**src/rtl/cg_rvarch_wb_arbiter.sv**
```systemverilog
// Register-file writeback arbiter: the ALU writes directly, the LSU writes through a small FIFO.
// The ALU normally wins, and a starvation counter forces the LSU head through after STARVE_LIMIT losses.
module cg_rvarch_wb_arbiter #(
   parameter int DATA_WIDTH   = 32,
   parameter int DATA_NUM     = 32,
   parameter int LSU_DEPTH    = 2,
   parameter int STARVE_LIMIT = 3
) (
   input  logic                          i_clk,
   input  logic                          i_rst_n,
   input  logic                          i_alu_valid,
   output logic                          o_alu_ready,
   input  logic [$clog2(DATA_NUM)-1:0]   i_alu_rd_addr,
   input  logic [DATA_WIDTH-1:0]         i_alu_rd_data,
   input  logic                          i_lsu_valid,
   output logic                          o_lsu_ready,
   input  logic [$clog2(DATA_NUM)-1:0]   i_lsu_rd_addr,
   input  logic [DATA_WIDTH-1:0]         i_lsu_rd_data,
   output logic                          o_rd_we,
   output logic [$clog2(DATA_NUM)-1:0]   o_rd_addr,
   output logic [DATA_WIDTH-1:0]         o_rd_data,
   output logic [$clog2(LSU_DEPTH):0]    o_lsu_count
);

   localparam int AW = $clog2(DATA_NUM);
   localparam int PW = $clog2(LSU_DEPTH);
   localparam int CW = PW + 1;
   localparam int SW = $clog2(STARVE_LIMIT + 1);

   localparam logic [CW-1:0] DEPTH_C    = CW'(LSU_DEPTH);
   localparam logic [SW-1:0] STARVE_MAX = SW'(STARVE_LIMIT);

   typedef enum logic [1:0] {
      GNT_NONE = 2'd0,
      GNT_ALU  = 2'd1,
      GNT_LSU  = 2'd2
   } grant_t;

   logic [AW-1:0]         fifo_addr [LSU_DEPTH];
   logic [DATA_WIDTH-1:0] fifo_data [LSU_DEPTH];
   logic [PW-1:0]         wr_ptr;
   logic [PW-1:0]         rd_ptr;
   logic [CW-1:0]         count;
   logic [SW-1:0]         starve_cnt;

   logic                  fifo_empty;
   logic                  lsu_force;
   logic                  push;
   logic                  pop;
   grant_t                grant;
   logic [AW-1:0]         win_addr;
   logic [DATA_WIDTH-1:0] win_data;

   // Both ready signals come from registered state only, so a full FIFO never accepts a push
   // even when the head is being popped in the same cycle.
   assign fifo_empty  = (count == '0);
   assign lsu_force   = !fifo_empty && (starve_cnt == STARVE_MAX);
   assign o_alu_ready = !lsu_force;
   assign o_lsu_ready = (count < DEPTH_C);
   assign o_lsu_count = count;
   assign push        = i_lsu_valid && o_lsu_ready;
   assign pop         = (grant == GNT_LSU);

   always_comb begin
      grant    = GNT_NONE;
      win_addr = o_rd_addr;
      win_data = o_rd_data;
      if (i_alu_valid && !lsu_force) begin
         grant    = GNT_ALU;
         win_addr = i_alu_rd_addr;
         win_data = i_alu_rd_data;
      end else if (!fifo_empty) begin
         grant    = GNT_LSU;
         win_addr = fifo_addr[rd_ptr];
         win_data = fifo_data[rd_ptr];
      end
   end

   // Storage is not reset; the occupancy count alone decides which entries are live.
   always_ff @(posedge i_clk) begin
      if (push) begin
         fifo_addr[wr_ptr] <= i_lsu_rd_addr;
         fifo_data[wr_ptr] <= i_lsu_rd_data;
      end
   end

   always_ff @(posedge i_clk or negedge i_rst_n) begin
      if (!i_rst_n) begin
         wr_ptr <= '0;
         rd_ptr <= '0;
         count  <= '0;
      end else begin
         if (push) begin
            wr_ptr <= wr_ptr + PW'(1);
         end
         if (pop) begin
            rd_ptr <= rd_ptr + PW'(1);
         end
         case ({push, pop})
            2'b10:   count <= count + CW'(1);
            2'b01:   count <= count - CW'(1);
            default: count <= count;
         endcase
      end
   end

   // The counter only advances while the LSU actually has something waiting.
   always_ff @(posedge i_clk or negedge i_rst_n) begin
      if (!i_rst_n) begin
         starve_cnt <= '0;
      end else if (grant == GNT_LSU) begin
         starve_cnt <= '0;
      end else if ((grant == GNT_ALU) && !fifo_empty && (starve_cnt != STARVE_MAX)) begin
         starve_cnt <= starve_cnt + SW'(1);
      end
   end

   always_ff @(posedge i_clk or negedge i_rst_n) begin
      if (!i_rst_n) begin
         o_rd_we   <= 1'b0;
         o_rd_addr <= '0;
         o_rd_data <= '0;
      end else begin
         o_rd_we <= (grant != GNT_NONE) && (win_addr != '0);
         if (grant != GNT_NONE) begin
            o_rd_addr <= win_addr;
            o_rd_data <= win_data;
         end
      end
   end

endmodule
```
**config.mk**
```make
export PLATFORM = ihp-sg13g2
export DESIGN_NAME = cg_rvarch_wb_arbiter
export DESIGN_NICKNAME = d
export VERILOG_FILES = /design/src/rtl/cg_rvarch_wb_arbiter.sv
export SDC_FILE = /design/constraint.sdc
export NUM_CORES = 1
export LEC_CHECK = 0
export BUFFER_PORTS_ARGS = -buffer_cell sg13g2_buf_2
export CORE_ASPECT_RATIO = 1.4
export CORE_UTILIZATION = 55
export CTS_CLUSTER_DIAMETER = 60
export DETAILED_ROUTE_END_ITERATION = 7
export PLACE_DENSITY_LB_ADDON = 0.12
export SLEW_MARGIN = 30
export SYNTH_ARGS = -nofsm -noshare
export SYNTH_HDL_FRONTEND = slang
export SYNTH_SLANG_ARGS = --single-unit
```
**constraint.sdc**
```tcl
create_clock -name i_clk -period 2.87 [get_ports i_clk]
set_clock_uncertainty 0.2 [all_clocks]
set_input_delay 0.1435 -clock i_clk [delete_from_list [all_inputs] [get_ports i_clk]]
set_output_delay 0.1435 -clock i_clk [all_outputs]
set_load 0.02 [all_outputs]
```
==> qor.csv <==
metric,value,unit
pwr-share-clk,0.291,
floorplan_die_width,148,um
power.ir.vdd_worst,5070,uV
detail_route.iter0.violations,146,
grt_setup_unrepaired,false,
power.share.sequential,0.464,
cap_viol_max_count,0,
layout-drive-gt1-share,0.216,
post-synth-top-area-fraction,0.588,
timing.final.crit_share,0.644,
io_pins,120,
post-route-util,0.813,
dpl-instance-area,11300,um2
swShare,0.234,
netlist-cell-type-count,23,
post_cts_sizing,0,
grt_first_pass_wirelength,30700,um
taps,0,
drt.antenna.violating_nets,0,
yosys-top-cells-area,"sg13g2_dfrbpq_1 (59%), sg13g2_mux2_1 (16%), sg13g2_o21ai_1 (6.5%)",
min-delay-path-class,reg -> reg,
synth_top_cell_by_area,sg13g2_dfrbpq_1,
die-height,193,um
timing.hold.worst.start,o_rd_data[2],
net-switching-power,1.84,mW
syn_to_final_growth,44.1,%
cells_along_the_critical_path,nor2_2 > o21ai_1 > buf_1 > buf_1 > buf_1 > nand2_1 > o21ai_1 > o21ai_1,
number_of_warning_messages_in_the_yosys_log,1,
power_density,556,nW/um2
ys_seq_elements,118,
critical_path.startpoint_type,flop,
achievable-frequency,0.541,GHz
syn-mean-instance-area,21.1,um2
grt_pass1_vias,4584,
worst_skew_pair.late_latency,360,ps
grt_overflow,0,
wl,19600,um
placed_cells,679,
cts_sinks,118,
dr_wl_metal3,7660,um
cts_max_path_buffers,3,
grt_start_max_net_pins,17,
routedLengthmetal2,11500,um
place.gp.congestion,0.524,
final_net_count,885,
fanout_violations,1,
mostFrequentLayoutCells,"sg13g2_buf_2 (121), sg13g2_dfrbpq_1 (118), sg13g2_mux2_1 (89)",
critPathCaptureType,flop,
timing.final.max_slew_violations,0,
design.core.area,17400,um2
internal_power,6.03,mW
wl_per_cell,24.0,um
num_rows,41,
cts_buffers,49,
port_buffers,119,
path_class,reg -> reg,
buffer_type_at_the_clock_tree_root,sg13g2_buf_8,
worst_r2r_path_depth,8,
grt_usage,0.0951,
max_slew.worst_pin.slew,434,ps
detailed_place_hpwl,13500,um
required,2900,ps
mapped_cell_area,9830,um2
min_path_cells,2,
status,"complete, but fails checks",
final_period_minus_worst_setup_slack,1850,ps
drt_drc_violations_left,0,
final-hold-violation-count,0,
cellLeakagePower,343,nW
p_comb_frac,0.245,
critical_path.max_fanout,8,
cp_slowest_stage_delay,360,ps
clk_pin_slew_worst_paths,20,ps
firstDrtPassIters,5,
timing.hold.worst_endpoint,o_rd_data[2],
failed_checks,fanout limit,
stdcell_count,815,
route.detailed.vias_per_inst,5.29,
floorplan.initialDensity,0.565,
htree_num_levels,5,
post_synthesis_instance_total,465,
route.metal4.wl,420,um
reg2reg_slack,1020,ps
die-area,28600,um2
cts_tree,built,
synth_sequential_area_ratio,0.588,
report.final.setup_viol,0,
critPathArrivalTime,1880,ps
totalNegativeSetupSlack,0,ps
cp_slowest_cell,sg13g2_o21ai_1,
num_antenna_cells,0,
grt_antenna_before_repair,0,
dr_total_vias,4309,
layout.cells.most_common,sg13g2_buf_2,
critical_path.reg2reg.endpoint,o_rd_data[16],
worst_r2r_startpoint,o_lsu_count[0],
postCtsSetupRepairBufs,0,
layout.filler_cells,631,
cts.hold.buffers_added,77,
slew-limit-headroom,0.827,
finalInstanceArea,14200,um2
kinds of logic (layout without fill, tap and decap cells):
group | count (synthesis) | after routing | synth area share
buffers and inverters | 37 | 314 | 0.0532
other | 1 | 74 | 0.000739
and+or+nand+nor | 112 | 112 | 0.0916
muxes | 90 | 90 | 0.166
xor gates and xnor gates | 2 | 2 | 0.00295
AOI/OAI and AO/OA | 105 | 105 | 0.0969
DFF | 118 | 118 | 0.588
per-layer routing:
| metal | global-route usage | vias to the layer above | share of wire |
|---|---|---|---|
| Metal5 | 0 | - | 0 |
| Metal4 | 0.00210 | 0 | 0.021 |
| Metal3 | 0.133 | 85 | 0.39 |
| Metal2 | 0.261 | 1916 | 0.59 |
| Metal1 | - | 2308 | - |
cell type report:
class	count	area, um2	area share
Sequential cell	118	5780	0.408
Multi-Input combinational cell	309	3520	0.248
Timing Repair Buffer	251	2740	0.194
Clock buffer	49	1500	0.106
Tie cell	74	537	0.0379
Clock inverter	10	54.4	0.00385
Inverter	4	23.6	0.00167
state kept, by name, summed over array words and instances, names as in the netlist:
name,flops
fifo_addr,10
o_rd_data,32
starve_cnt,2
fifo_data,64
o_lsu_count,2
o_rd_addr,5
o_rd_we,1
wr_ptr,1
rd_ptr,1
power by group through the flow:
| stage | clock [mW] | combinational [mW] | sequential, mW |
|---|---|---|---|
| floorplan | 0 | 1.27 | 3.74 |
| global placement | 0 | 1.81 | 3.64 |
| detailed placement | 0 | 1.84 | 3.66 |
| CTS | 2.30 | 1.92 | 3.66 |
| global route | 2.39 | 2.11 | 3.72 |
| finish | 2.29 | 1.93 | 3.65 |
critical path, delay by kind of cell, from the launching register on:
family	cells	cell delay, ps
AOI/OAI and AO/OA	3	490
buffers and inverters	3	610
and+or+nand+nor	2	160
DFF	1	250
how the worst max path moves through the flow:
stage,start,endpoint,cells after the start
floorplan,o_lsu_count[0],o_rd_we,7
global placement,o_lsu_count[1],fifo_data[0][31],6
detailed placement,o_lsu_count[1],fifo_data[0][11],6
CTS,o_lsu_count[1],fifo_data[0][11],6
global route,o_lsu_count[0],o_rd_data[19],8
finish,o_lsu_count[0],o_rd_data[16],8
cells in the mapped netlist (all sizes together):
master and n:
tiehi 1, nand3 1, nor2 5, buf 33
nor2b 32, nand2b 1, xnor2 2, mux2 90
dfrbpq 118, nand4 1, a21oi 35, inv 4
or2 1, o21ai 70, nor3 1, nand2 70
metrics by stage:
stage	total power [mW]	hold WS [ps]	setup slack (ps)
after floorplan	5.01	40.5	1610
after global placement	5.44	69.9	1110
after detailed placement	5.51	75.1	1040
after CTS	7.88	81.9	1010
after global routing	8.22	97.0	843
final	7.87	80.3	1020
(Power assumes the default switching activity.)
